File: src/rtl/rst_ctrl.sv
// rtl/rst_ctrl.sv - rst tag allocator and write sequencer; optional flush clear-walk under RST_CTRL_FLUSH_EN
module rst_ctrl #(
   parameter int TAGS   = 32,
   parameter int TAG_W  = 5,
   parameter int ADDR_W = 5
) (
   input  logic              clock,
   input  logic              reset,
   input  logic              disp_req,
   input  logic [ADDR_W-1:0] disp_rd,
   output logic              disp_gnt,
   output logic [TAG_W-1:0]  disp_tag,
   input  logic              cmt_valid,
   output logic [TAG_W-1:0]  cmt_tag,
   input  logic              flush,
   output logic              Wen_rst,
   output logic [ADDR_W-1:0] Waddr_rst,
   output logic [TAG_W-1:0]  Wdata_rst,
   output logic              RB_valid_rst,
   output logic [TAG_W-1:0]  RB_tag_rst,
   output logic              full,
   output logic              empty,
   output logic [TAG_W:0]    count,
   output logic              busy
);

   localparam logic [TAG_W:0]   FULL_CNT = (TAG_W+1)'(TAGS);
   localparam logic [TAG_W:0]   PTR_ONE  = (TAG_W+1)'(1);
   localparam logic [TAG_W-1:0] LAST_TAG = TAG_W'(TAGS-1);

   // head/tail carry an extra wrap bit so full and empty are distinguishable
   logic [TAG_W:0]    head_q, tail_q, head_d, tail_d;
   logic              run, flush_go, commit;
   logic              wen_d, rbv_d;
   logic [ADDR_W-1:0] waddr_d;
   logic [TAG_W-1:0]  wdata_d, rbt_d;

`ifdef RST_CTRL_FLUSH_EN
   typedef enum logic {RUN = 1'b0, FLUSH = 1'b1} state_t;
   state_t           state_q, state_d;
   logic [TAG_W-1:0] walk_q, walk_d;

   assign run      = (state_q == RUN);
   assign flush_go = run & flush;
   assign busy     = (state_q == FLUSH);
`else
   logic unused_flush;
   assign unused_flush = flush;
   assign run      = 1'b1;
   assign flush_go = 1'b0;
   assign busy     = 1'b0;
`endif

   assign count    = tail_q - head_q;
   assign empty    = (count == '0);
   assign full     = (count == FULL_CNT);
   assign disp_tag = tail_q[TAG_W-1:0];
   assign cmt_tag  = head_q[TAG_W-1:0];
   // full is judged before any same-cycle commit, so a full pool refuses dispatch
   assign disp_gnt = run & disp_req & ~full & ~flush_go;
   assign commit   = run & cmt_valid & ~empty & ~flush_go;

   // next pointers, next state and next values of the registered rst port
   always_comb begin
      head_d  = head_q;
      tail_d  = tail_q;
      wen_d   = disp_gnt & (disp_rd != '0);
      waddr_d = disp_gnt ? disp_rd : Waddr_rst;
      wdata_d = disp_gnt ? tail_q[TAG_W-1:0] : Wdata_rst;
      rbv_d   = commit;
      rbt_d   = commit ? head_q[TAG_W-1:0] : RB_tag_rst;
`ifdef RST_CTRL_FLUSH_EN
      state_d = state_q;
      walk_d  = walk_q;
`endif
      if (disp_gnt) tail_d = tail_q + PTR_ONE;
      if (commit)   head_d = head_q + PTR_ONE;
`ifdef RST_CTRL_FLUSH_EN
      case (state_q)
         RUN: begin
            if (flush) begin
               state_d = FLUSH;
               walk_d  = '0;
            end
         end
         FLUSH: begin
            // clear-walk: one tag per cycle, pointers restart once the last tag is cleared
            rbv_d  = 1'b1;
            rbt_d  = walk_q;
            walk_d = walk_q + TAG_W'(1);
            if (walk_q == LAST_TAG) begin
               state_d = RUN;
               head_d  = '0;
               tail_d  = '0;
            end
         end
         default: state_d = RUN;
      endcase
`endif
   end

   // state, pointers and registered rst port; reset clears everything at once
   always_ff @(posedge clock or negedge reset) begin
      if (!reset) begin
         head_q       <= '0;
         tail_q       <= '0;
         Wen_rst      <= 1'b0;
         Waddr_rst    <= '0;
         Wdata_rst    <= '0;
         RB_valid_rst <= 1'b0;
         RB_tag_rst   <= '0;
`ifdef RST_CTRL_FLUSH_EN
         state_q      <= RUN;
         walk_q       <= '0;
`endif
      end else begin
         head_q       <= head_d;
         tail_q       <= tail_d;
         Wen_rst      <= wen_d;
         Waddr_rst    <= waddr_d;
         Wdata_rst    <= wdata_d;
         RB_valid_rst <= rbv_d;
         RB_tag_rst   <= rbt_d;
`ifdef RST_CTRL_FLUSH_EN
         state_q      <= state_d;
         walk_q       <= walk_d;
`endif
      end
   end

endmodule

File: config.mk
export PLATFORM = ihp-sg13g2
export DESIGN_NAME = rst_ctrl
export DESIGN_NICKNAME = d
export VERILOG_FILES = /design/src/rtl/rst_ctrl.sv
export SDC_FILE = /design/constraint.sdc
export NUM_CORES = 1
export LEC_CHECK = 0
export BUFFER_PORTS_ARGS = -buffer_cell sg13g2_buf_2
export CORE_MARGIN = 24
export CORE_UTILIZATION = 49
export CTS_CLUSTER_SIZE = 4
export DETAILED_ROUTE_END_ITERATION = 8
export HOLD_SLACK_MARGIN = 0.03
export PLACE_DENSITY_LB_ADDON = 0.08
export SYNTH_ARGS = -nofsm -noshare
export SYNTH_HDL_FRONTEND = slang
export SYNTH_SLANG_ARGS = --single-unit
File: constraint.sdc
create_clock -name clock -period 2.9 [get_ports clock]
set_clock_uncertainty 0.05 [all_clocks]
set_input_delay 0.87 -clock clock [delete_from_list [all_inputs] [get_ports clock]]
set_output_delay 0.87 -clock clock [all_outputs]
set_load 0.005 [all_outputs]
### After elaboration in Yosys (flattened, before gate mapping)

Index checks and enable logic that the tools add are counted.

| cells by class | value |
|---|---|
| add/sub/neg operators | 3 |
| multipliers | 0 |
| divide/modulo/power cells | 0 |
| magnitude comparators | 0 |
| equal/unequal tests | 1 |
| shift-type cells | 0 |
| muxes and demuxes | 0 |
| bitwise logic cells | 5 |
| reduce and logical (&&, ||, !) cells | 2 |

Operators with widths:

| operator | count |
|---|---|
| $add A6 B1 Y6 const B | 2 |
| $eq A6 B6 Y1 const B | 1 |
| $logic_not A6 Y1 | 1 |
| $sub A6 B6 Y6 | 1 |
| $reduce_bool A5 Y1 | 1 |
| $and A1 B1 Y1 | 3 |
| $not A1 Y1 | 2 |

| word-level totals | value |
|---|---|
| bits in registers | 29 |
| latch bits | 0 |
| bits in writable memories | 0 |
| bits in read-only memories | 0 |
| bits of input ports | 10 |
| output and inout bits | 37 |
| logic and storage cells | 18 |
| memories kept | 0 |

### Depth between registers and ports, before layout

Gate-level depths: netlist of the first run.

| logic depth | value |
|---|---|
| depth in word-level cells | 5 |
| gate-level depth with buffers | 10 |
| gate-level depth less buffers | 7 |

### Least setup slack after synthesis of the first run

OpenSTA, ideal clock, no wires.

| timing path | value |
|---|---|
| path type | reg-to-output |
| start point | register tail_q[0] |
| end point | output port disp_gnt |
| arrival | 1.418 ns |
| data required time | 1.980 ns |
| setup slack | 0.562 ns |
| stages on the path, launching flop included | 10 |
| buffers on the path | 2 |
| cell sequence | dfrbpq_1 > nand2b_2 > a221oi_1 > nand3b_1 > a221oi_1 > a221oi_1 > buf_2 > nand2b_2 > buf_8 > inv_1 |

| between the ends | value |
|---|---|
| word-level cells in the longest chain between the ends | 4 |

RTL lines:

| what | RTL line | source |
|---|---|---|
| from (decl) | 32 | `logic [TAG_W:0] head_q, tail_q, head_d, tail_d;` |
| from (signal assigned) | 118 | `tail_q <= tail_d;` |
| $sub A6 B6 Y6 | 54 | `assign count = tail_q - head_q;` |
| $eq A6 B6 Y1 | 56 | `assign full = (count == FULL_CNT);` |
| net full | 21 | `output logic full,` |
| $not A1 Y1 | 60 | `assign disp_gnt = run & disp_req & ~full & ~flush_go;` |
| $and A1 B1 Y1 | 60 |  |
| to (decl) | 11 | `output logic disp_gnt,` |

The timed path passes the listed nets, and every way through them passes these cells.

### Worst setup path in the final report of the first run

| timing path | value |
|---|---|
| start point | register tail_q[0] |
| end point | output port disp_gnt |

| between the ends | value |
|---|---|
| word-level cells in the longest chain between the ends | 4 |

RTL lines:

| what | RTL line |
|---|---|
| $sub A6 B6 Y6 | 54 |
| $eq A6 B6 Y1 | 56 |
| $not A1 Y1 | 60 |
| $and A1 B1 Y1 | 60 |

No other way between the ends.

==> tab_implementation.tex, run 1 <==
\begin{tabular}{lr}
\hline
Metric & Value \\
\hline
\multicolumn{2}{l}{\textbf{Yosys}} \\
Combinational family with the most area after synthesis & simple AND/OR/NAND/NOR gates \\
Cell area after synthesis & 2780 sq um \\
Post-Syn Nets & 161 \\
Cell type with the highest aggregate area in the netlist & sg13g2\_dfrbpq\_1 \\
Mux share of post-synthesis cell area & 0.0980 \\
Primary FF master, synth & sg13g2\_dfrbpq\_1 \\
Post-synthesis register bit count & 29 \\
Post-synthesis cell type count & 28 \\
Mean area per synthesized cell & 18.4 sq um \\
Number of standard cells after synthesis & 151 \\
Part of the Yosys area used for sequential elements & 0.512 \\
Fraction of post-synthesis cell area in the top cell type by area & 0.512 \\
Xor/xnor cell area share of the yosys netlist & 0.105 \\
Area share of and/or/nand/nor cells after synthesis & 0.171 \\
Synth area leaders & sg13g2\_dfrbpq\_1, sg13g2\_mux2\_1, sg13g2\_xnor2\_1, sg13g2\_buf\_1, sg13g2\_xor2\_1 \\
Compound-Gate Fraction of Synth Area & 0.0438 \\
Number of warnings printed during yosys synthesis & 1 \\
\multicolumn{2}{l}{\textbf{Clocking}} \\
Clock insertion delay at the later pin of the skew report & 0.22 ns \\
Register clock-pin slew on the reported worst setup and hold paths & 0.04 ns \\
CTS tree & built \\
Level count of the clock H-tree & 3 \\
Number of buffers added for setup after CTS & 0 \\
Root Buffer & sg13g2\_buf\_4 \\
Maximum buffer depth of the clock tree & 2 \\
Number of buffers added by the clock tree synthesis step & 9 \\
Num Clock Sinks & 29 \\
Count of hold-fix buffers inserted at cts & 0 \\
Post-cts sizing count & 0 \\
\multicolumn{2}{l}{\textbf{Routing}} \\
Metal3 Wirelength & 2370 um \\
Final wirelength & 5270 um \\
Iteration-0 DRC Markers & 45 \\
Routed wl Metal4 & 113 um \\
Vias per cell & 5.82 \\
Metal2 wire length & 2790 um \\
DRC Markers & 0 \\
Detailed Routing Iterations Pass 1 & 4 \\
Number of nets still failing antenna checks after routing & 0 \\
Average wire length per cell after detail routing & 26.5 um \\
Vias post-DR & 1159 \\
\multicolumn{2}{l}{\textbf{Global routing}} \\
Pin count of the biggest net entering global routing & 9 \\
Tot GR Track Use & 0.0503 \\
Via count of the first global-routing pass & 1248 \\
GRT Residual Overflow & 0 \\
Global-route wire length before repair & 8240 um \\
Initial antenna violation count & 0 \\
\multicolumn{2}{l}{\textbf{STA}} \\
Max Slew Vio Count & 0 \\
Minimum clock period after layout & 2.74 ns \\
Unrepaired setup endpoints after global routing & false \\
Post-route clock period utilization & 0.944 \\
Fmax & 365 MHz \\
Worst slew pin tran & 0.407 ns \\
Max-fanout violation count & 0 \\
Number of failing hold endpoints at the final stage & 0 \\
Slew HR & 0.838 \\
Total negative slack for setup checks & 0 ns \\
Final setup viols & 0 \\
\multicolumn{2}{l}{\textbf{Hold path}} \\
Type of the tightest min-delay check & flop to flop \\
\multicolumn{2}{l}{\textbf{Power and ir drop}} \\
Power after layout & 0.00184 W \\
Pleak & 153 nW \\
Total power per unit cell area & 566 nW/um\^{}2 \\
Worst vdd ir & 4770 uV \\
\multicolumn{2}{l}{\textbf{Critical path}} \\
Worst-path fanout max & 8 \\
CP Data Required Time & 1.98 ns \\
CP Capture Type & primary output \\
Setup crit start kind & flop \\
Critical setup path kind & flop to primary output \\
Worst EP arrival & 1.82 ns \\
\multicolumn{2}{l}{\textbf{Finish}} \\
Finished layout cell area & 3240 sq um \\
Most common cell after layout, fill and taps aside & sg13g2\_buf\_2 \\
Fraction of final layout cells sized beyond drive strength 1 & 0.281 \\
Commonest cells after routing, fill and taps aside & sg13g2\_buf\_2, sg13g2\_dfrbpq\_1, sg13g2\_mux2\_1 \\
Number of fillers in the final layout & 285 \\
Final core utilization & 0.603 \\
Diodes inserted & 0 \\
Net count reported at finish & 208 \\
Layout-stage area growth over the synthesis result & 16.9\% \\
\multicolumn{2}{l}{\textbf{Placement}} \\
Number of port buffers & 44 \\
Detailed-placement wirelength estimate & 4180 um \\
Gp weighted congestion & 0.538 \\
Placed inst area & 3100 sq um \\
\multicolumn{2}{l}{\textbf{Floorplanning}} \\
Area enclosed by the die boundary & 15200 sq um \\
TAP cells & 0 \\
Top-level I/O count & 47 \\
Die W & 123 um \\
Initial core utilization & 0.516 \\
Die Span Y & 123 um \\
Core area & 5380 sq um \\
Placement Rows & 19 \\
\multicolumn{2}{l}{\textbf{Run}} \\
Max-cap violations & 0 \\
\multicolumn{2}{l}{\textbf{Status}} \\
Run status & complete, no violations \\
\hline
\end{tabular}
==> Yosys cell counts, types with 2 or more instances <==
| library cell | number |
|---|---|
| sg13g2_and3_1 | 2 |
| sg13g2_a21oi_1 | 5 |
| sg13g2_a221oi_1 | 4 |
| sg13g2_buf_2 | 2 |
| sg13g2_inv_1 | 10 |
| sg13g2_o21ai_1 | 2 |
| sg13g2_nor2_1 | 8 |
| sg13g2_nand3_1 | 5 |
| sg13g2_nand2_1 | 3 |
| sg13g2_xnor2_1 | 14 |
| sg13g2_nor2b_1 | 4 |
| sg13g2_and2_1 | 2 |
| sg13g2_mux2_1 | 15 |
| sg13g2_nand4_1 | 5 |
| sg13g2_nand3b_1 | 2 |
| sg13g2_nand2b_2 | 2 |
| sg13g2_buf_1 | 13 |
| sg13g2_dfrbpq_1 | 29 |
| sg13g2_nor3_1 | 8 |
| sg13g2_xor2_1 | 6 |
| sg13g2_nand2b_1 | 3 |
==> final cells by class <==
cell class              instances  area [sq um]  area share
inverters                      10          54.4      0.0168
clock inverters                 3          16.3     0.00503
tie cells                       1          7.26     0.00224
repair buffers                 52           457       0.141
clock buffers                   9           131      0.0403
multi-input cells              95          1160       0.357
flip-flops and latches         29          1420       0.438
==> kinds of logic after synthesis <==
| kind of cell | count (synthesis) |
|---|---|
| DFF | 29 |
| muxes | 15 |
| other | 1 |
| xor gates and xnor gates | 20 |
| buffers and inverters | 26 |
| AOI/OAI and AO/OA | 11 |
| and+or+nand+nor | 49 |
==> report_power, final <==
group          switching (W)  internal [W]  total (W)
clock network      0.0000971      0.000116   0.000213
registers           0.000116      0.000774   0.000891
logic               0.000341      0.000391   0.000732
==> per-stage QoR <==
| stage | setup WS (ns) | hold WS, ns | cells |
|---|---|---|---|
| 4_1_cts | 0.173 | 0.253 | 199 |
| 3_5_place_dp | 0.424 | 0.240 | 187 |
| 3_3_place_gp | 0.439 | 0.235 | 187 |
| 5_1_grt | 0.00118 | 0.262 | 199 |
| 2_1_floorplan | 0.562 | 0.216 | 151 |
| 6_report | 0.161 | 0.245 | 199 |
==> metal layers <==
metal   global-route usage  share of wire
Metal3              0.0813           0.45
Metal2               0.125           0.53
Metal4                   0          0.021
Metal5                   0              0
==> state kept, by name, indices dropped and copies added (netlist names) <==
signal / cells
Wdata_rst: 5
Waddr_rst: 5
RB_valid_rst: 1
tail_q: 6
head_q: 6
RB_tag_rst: 5
Wen_rst: 1
==> final timing paths <==
path / from / slack (ns) / to / cells past startpoint
hold reg to reg: head_q[5] / 0.25 / head_q[5] / 1
setup / recovery: tail_q[0] / 0.16 / disp_gnt / 8
min in group asynchronous: reset / 0.84 / tail_q[0] / 1
hold / removal: head_q[5] / 0.25 / head_q[5] / 1
max in group asynchronous: reset / 1.41 / head_q[0] / 3
setup reg to reg: tail_q[0] / 0.83 / Waddr_rst[3] / 8
==> worst max-delay path: stages (launching register included) <==
cell,delay [ns]
sg13g2_dfrbpq_1,0.25
sg13g2_nand2b_2,0.18
sg13g2_a221oi_1,0.37
sg13g2_nand3b_1,0.18
sg13g2_a221oi_1,0.12
sg13g2_a221oi_1,0.20
sg13g2_nand2b_2,0.18
sg13g2_inv_1,0.05
sg13g2_buf_2,0.08
Note: power is estimated with default switching activity, not from simulation.
==> run 2: changes to the inputs <==
- PLACE_DENSITY_LB_ADDON: 0.08 -> 0.15
==> run 2 against run 1 <==
Via count decreased by 1.3%; hold slack got worse by 0.0028 ns; global-route usage about the same; combinational power decreased by 1%; maximum frequency increased by 0.89%; largest cell class unchanged; cell area unchanged; clock power about the same; critical path type unchanged; worst setup slack improved by 0.024 ns; die area unchanged; clock-buffer cell count unchanged; wire length increased by 0.25%.
==> tab_implementation.tex, run 2 (synthesized netlist as in run 1, its figures left out) <==
\begin{tabular}{lr}
\hline
Metric & Value \\
\hline
\multicolumn{2}{l}{\textbf{Status}} \\
Run status & complete, no violations \\
\multicolumn{2}{l}{\textbf{Critical path}} \\
CP Data Required Time & 1.98 ns \\
Slowest CP cell & sg13g2\_a221oi\_1 \\
R2R Path Start & tail\_q[0] \\
Critical setup path kind & flop to primary output \\
Capturing point of the worst reg2reg path & Waddr\_rst[3] \\
CP Capture Type & primary output \\
Dominant cell type by count on the critical path & sg13g2\_a221oi\_1 \\
Setup crit start kind & flop \\
Crit path largest cell delay & 0.36 ns \\
Register-to-Register Setup Slack & 0.86 ns \\
Worst EP arrival & 1.79 ns \\
Series of cell instances along the critical path & nand2b\_2 > a221oi\_1 > nand3b\_1 > a221oi\_1 > a221oi\_1 > nand2b\_2 > inv\_1 > buf\_2 \\
Logic depth of the worst register-to-register path & 8 \\
Cell family with the largest share of critical-path delay & compound AO/OA/AOI/OAI gates \\
Crit path buf inv count & 2 \\
CP Depth & 8 \\
Worst-path fanout max & 8 \\
\multicolumn{2}{l}{\textbf{Hold path}} \\
Hold worst-path end & head\_q[5] \\
Type of the tightest min-delay check & flop to flop \\
Count of cells along the worst hold path & 1 \\
Startpoint of the worst hold path & head\_q[5] \\
\multicolumn{2}{l}{\textbf{Clocking}} \\
Maximum buffer depth of the clock tree & 2 \\
Root Buffer & sg13g2\_buf\_4 \\
Count of hold-fix buffers inserted at cts & 0 \\
Num Clock Sinks & 29 \\
Clock insertion delay at the later pin of the skew report & 0.22 ns \\
Register clock-pin slew on the reported worst setup and hold paths & 0.04 ns \\
Number of buffers added for setup after CTS & 0 \\
Level count of the clock H-tree & 3 \\
CTS tree & built \\
Number of buffers added by the clock tree synthesis step & 9 \\
Post-cts sizing count & 0 \\
\multicolumn{2}{l}{\textbf{Routing}} \\
Final wirelength & 5290 um \\
Routed wl Metal4 & 63 um \\
Vias per cell & 5.75 \\
Metal3 Wirelength & 2170 um \\
Metal2 wire length & 3050 um \\
Average wire length per cell after detail routing & 26.6 um \\
Vias post-DR & 1144 \\
DRC Markers & 0 \\
Number of nets still failing antenna checks after routing & 0 \\
Detailed Routing Iterations Pass 1 & 4 \\
Max layer used & Metal4 \\
Iteration-0 DRC Markers & 81 \\
\multicolumn{2}{l}{\textbf{Power and ir drop}} \\
Worst vdd ir & 6640 uV \\
Power after layout & 0.00183 W \\
Pleak & 153 nW \\
Total power per unit cell area & 563 nW/um\^{}2 \\
\multicolumn{2}{l}{\textbf{Placement}} \\
Placement-stage worst setup slack & 0.418 ns \\
Gp weighted congestion & 0.506 \\
Detailed-placement wirelength estimate & 4170 um \\
Number of port buffers & 44 \\
\multicolumn{2}{l}{\textbf{STA}} \\
Post-route clock period utilization & 0.936 \\
Number of failing hold endpoints at the final stage & 0 \\
Slew HR & 0.848 \\
Total negative slack for setup checks & 0 ns \\
Worst setup slack after layout & 0.185 ns \\
Unrepaired setup endpoints after global routing & false \\
Minimum clock period after layout & 2.71 ns \\
Fmax & 368 MHz \\
Worst slew pin tran & 0.381 ns \\
Final setup viols & 0 \\
Max-fanout violation count & 0 \\
Max Slew Vio Count & 0 \\
\multicolumn{2}{l}{\textbf{Finish}} \\
Diodes inserted & 0 \\
Most common cell after layout, fill and taps aside & sg13g2\_buf\_2 \\
Commonest cells after routing, fill and taps aside & sg13g2\_buf\_2, sg13g2\_dfrbpq\_1, sg13g2\_mux2\_1 \\
Biggest registers after layout & head\_q x6, tail\_q x6 \\
Fraction of final layout cells sized beyond drive strength 1 & 0.281 \\
Layout-stage area growth over the synthesis result & 16.9\% \\
Net count reported at finish & 208 \\
\multicolumn{2}{l}{\textbf{Floorplanning}} \\
Initial core utilization & 0.516 \\
Die W & 123 um \\
Core area & 5380 sq um \\
TAP cells & 0 \\
Top-level I/O count & 47 \\
Area enclosed by the die boundary & 15200 sq um \\
Die Span Y & 123 um \\
Placement Rows & 19 \\
\multicolumn{2}{l}{\textbf{Run}} \\
Max-cap violations & 0 \\
\multicolumn{2}{l}{\textbf{Global routing}} \\
Tot GR Track Use & 0.0503 \\
Global-route wire length before repair & 8140 um \\
Initial antenna violation count & 0 \\
Pin count of the biggest net entering global routing & 9 \\
GRT Residual Overflow & 0 \\
Via count of the first global-routing pass & 1200 \\
\hline
\end{tabular}
## run 2: cell counts in the layout (fill, tap and decap cells not counted)
Identical to the previous run, type by type.
## run 2: worst max path at each step
stage,start,to,slack (ns)
2_1_floorplan,tail_q[0],disp_gnt,0.56
3_3_place_gp,tail_q[0],disp_gnt,0.47
3_5_place_dp,tail_q[0],disp_gnt,0.42
4_1_cts,tail_q[0],disp_gnt,0.17
5_1_grt,tail_q[0],disp_gnt,0.008
6_report,tail_q[0],disp_gnt,0.19
## run 2: final cells by class
cell class | instances | area [sq um]
inverter | 10 | 54.4
sequential | 29 | 1420
clock buffer | 9 | 131
multi-input combinational | 95 | 1160
tie | 1 | 7.26
fill | 282 | 2130
clock inverter | 3 | 16.3
timing repair buffer | 52 | 457
## run 2: per-layer routing
layer   track usage  up-vias
Metal3       0.0737       17
Metal1            -      622
Metal4            0        0
Metal5            0        -
Metal2        0.135      505
## run 2: through the flow
stage               hold slack (ns)  utilization  instance area [sq um]  std cells
CTS                           0.250        0.603                   3240        199
floorplan                     0.216            -                   2780        151
global route                  0.263        0.603                   3240        199
global placement              0.232        0.576                   3100        187
finish                        0.243        0.603                   3240        199
detailed placement            0.233        0.576                   3100        187
## run 2: report_power, final
| group | switching, W | internal, W |
|---|---|---|
| clock | 0.0000955 | 0.000116 |
| sequential | 0.000116 | 0.000774 |
| combinational | 0.000333 | 0.000391 |
| total | 0.000545 | 0.00128 |
## run 2: worst reg2reg max path: stages (launching register included)
cell and delay (ns):
sg13g2_dfrbpq_1 0.25, sg13g2_nand2b_2 0.18, sg13g2_a221oi_1 0.36, sg13g2_nand3b_1 0.17
sg13g2_a221oi_1 0.12, sg13g2_a221oi_1 0.19, sg13g2_nand2b_2 0.17, sg13g2_buf_1 0.21
sg13g2_mux2_1 0.21
==> run 3: changes to the inputs <==
- RECOVER_POWER: default -> 50
==> run 3 against run 2 <==
Worst setup slack got worse by 0.0046 ns; first-iteration DRC count fell by 15%; clock-buffer cell count did not move; hold slack improved by 0.00052 ns; sequential share of layout area rose by 0.52 points; core utilization fell by 0.71 points; die area did not move; maximum frequency fell by 0.17%; critical path depth did not move; register-to-register slack barely moved; flip-flop and latch count did not move.
==> tab_implementation.tex, run 3 (synthesized netlist as in run 1, its figures left out) <==
\begin{tabular}{lr}
\hline
Metric & Value \\
\hline
\multicolumn{2}{l}{\textbf{Status}} \\
Run status & complete, no violations \\
\multicolumn{2}{l}{\textbf{Global routing}} \\
Gr busiest metal & Metal2 \\
Metal3 track demand over resource & 0.0737 \\
Metal2 track utilization from global routing & 0.135 \\
Tot GR Track Use & 0.0503 \\
Metal4 capacity usage during global routing & 0 \\
Initial antenna violation count & 0 \\
Global-route wire length before repair & 8140 um \\
GRT Residual Overflow & 0 \\
Via count of the first global-routing pass & 1200 \\
Pin count of the biggest net entering global routing & 9 \\
\multicolumn{2}{l}{\textbf{Routing}} \\
Average wire length per cell after detail routing & 26.6 um \\
Iteration-0 DRC Markers & 69 \\
Number of nets still failing antenna checks after routing & 0 \\
Final wirelength & 5290 um \\
DRC Markers & 0 \\
Detailed Routing Iterations Pass 1 & 4 \\
Vias per cell & 5.80 \\
Vias post-DR & 1155 \\
\multicolumn{2}{l}{\textbf{Clocking}} \\
Num Clock Sinks & 29 \\
Maximum buffer depth of the clock tree & 2 \\
Post-cts sizing count & 0 \\
Root Buffer & sg13g2\_buf\_4 \\
Clock insertion delay at the later pin of the skew report & 0.22 ns \\
Number of buffers added for setup after CTS & 0 \\
Level count of the clock H-tree & 3 \\
Number of buffers added by the clock tree synthesis step & 9 \\
Register clock-pin slew on the reported worst setup and hold paths & 0.04 ns \\
CTS tree & built \\
Count of hold-fix buffers inserted at cts & 0 \\
\multicolumn{2}{l}{\textbf{STA}} \\
Fmax & 368 MHz \\
Max-fanout violation count & 0 \\
Slew HR & 0.849 \\
Worst setup slack after layout & 0.181 ns \\
Unrepaired setup endpoints after global routing & false \\
Minimum clock period after layout & 2.72 ns \\
Max Slew Vio Count & 0 \\
Final setup viols & 0 \\
Number of failing hold endpoints at the final stage & 0 \\
Post-route clock period utilization & 0.938 \\
Total negative slack for setup checks & 0 ns \\
Worst slew pin tran & 0.380 ns \\
\multicolumn{2}{l}{\textbf{Power and ir drop}} \\
Pleak & 151 nW \\
Power spent charging and discharging nets & 0.000546 W \\
Sw frac & 0.302 \\
Worst vdd ir & 7080 uV \\
Combinational group share of total power & 0.389 \\
Internal power & 0.00126 W \\
Power after layout & 0.00181 W \\
Clock network power share & 0.118 \\
Total power per unit cell area & 563 nW/um\^{}2 \\
Sequential share of power & 0.493 \\
\multicolumn{2}{l}{\textbf{Critical path}} \\
Slowest CP cell & sg13g2\_a221oi\_1 \\
Critical setup path kind & flop to primary output \\
Setup crit start kind & flop \\
CP Data Required Time & 1.98 ns \\
Crit path largest cell delay & 0.36 ns \\
Series of cell instances along the critical path & nand2b\_2 > a221oi\_1 > nand3b\_1 > a221oi\_1 > a221oi\_1 > nand2b\_2 > inv\_1 > buf\_2 \\
Crit path buf inv count & 2 \\
Cell family with the largest share of critical-path delay & compound AO/OA/AOI/OAI gates \\
CP Capture Type & primary output \\
Worst EP arrival & 1.80 ns \\
Worst-path fanout max & 8 \\
Dominant cell type by count on the critical path & sg13g2\_a221oi\_1 \\
\multicolumn{2}{l}{\textbf{Finish}} \\
Net count reported at finish & 208 \\
Layout-stage area growth over the synthesis result & 15.5\% \\
Fraction of final layout cells sized beyond drive strength 1 & 0.176 \\
Biggest registers after layout & head\_q x6, tail\_q x6 \\
Commonest cells after routing, fill and taps aside & sg13g2\_dfrbpq\_1, sg13g2\_buf\_1, sg13g2\_buf\_2 \\
Diodes inserted & 0 \\
\multicolumn{2}{l}{\textbf{Hold path}} \\
Type of the tightest min-delay check & flop to flop \\
\multicolumn{2}{l}{\textbf{Floorplanning}} \\
Die Span Y & 123 um \\
TAP cells & 0 \\
Die W & 123 um \\
Top-level I/O count & 47 \\
Area enclosed by the die boundary & 15200 sq um \\
Core area & 5380 sq um \\
Initial core utilization & 0.516 \\
Placement Rows & 19 \\
\multicolumn{2}{l}{\textbf{Placement}} \\
Detailed-placement wirelength estimate & 4170 um \\
Number of port buffers & 44 \\
Placement-stage worst setup slack & 0.418 ns \\
Gp weighted congestion & 0.506 \\
\multicolumn{2}{l}{\textbf{Run}} \\
Max-cap violations & 0 \\
\hline
\end{tabular}
[run 3: changes by cell type in the layout (fill, tap and decap cells not counted)]
cell,change
sg13g2_buf_2,-21
sg13g2_buf_1,+21
[run 3: routing by layer]
metal / vias up / share of wire / wire, um
Metal1: 621 / - / -
Metal2: 510 / 0.57 / 2990
Metal3: 24 / 0.42 / 2220
Metal4: 0 / 0.015 / 79
Metal5: - / 0 / 0
[run 3: path summary, 6_finish.rpt]
kind                                 to      start  slack, ns  depth (start not counted)
min in group asynchronous     head_q[3]      reset       0.94                          1
max in group asynchronous  Waddr_rst[1]      reset       1.31                          3
max                            disp_gnt  tail_q[0]       0.18                          8
min reg2reg                   head_q[5]  head_q[5]       0.24                          1
min                           head_q[5]  head_q[5]       0.24                          1
max reg2reg                Waddr_rst[1]  tail_q[0]       0.85                          8
[run 3: area by class of cell]
type	count	area [sq um]
clock inverters	3	16.3
tie cells	1	7.26
inverters	10	54.4
clock buffers	9	131
repair buffers	52	419
flip-flops and latches	29	1420
fillers	296	2170
multi-input cells	95	1160
[run 3: power groups by stage]
| stage | combinational, W | clock (W) | sequential (W) |
|---|---|---|---|
| after floorplan | 0.000468 | 0 | 0.000863 |
| after global placement | 0.000722 | 0 | 0.000890 |
| after detailed placement | 0.000739 | 0 | 0.000898 |
| after CTS | 0.000743 | 0.000220 | 0.000895 |
| after global routing | 0.000789 | 0.000237 | 0.000912 |
| final | 0.000703 | 0.000213 | 0.000890 |
[run 3: through the flow]
| stage | hold WS (ns) | area (sq um) | utilization | cells |
|---|---|---|---|---|
| after floorplan | 0.216 | 2780 | - | 151 |
| after CTS | 0.250 | 3240 | 0.603 | 199 |
| final | 0.243 | 3210 | 0.596 | 199 |
| after global placement | 0.232 | 3100 | 0.576 | 187 |
| after global routing | 0.263 | 3210 | 0.596 | 199 |
| after detailed placement | 0.233 | 3100 | 0.576 | 187 |
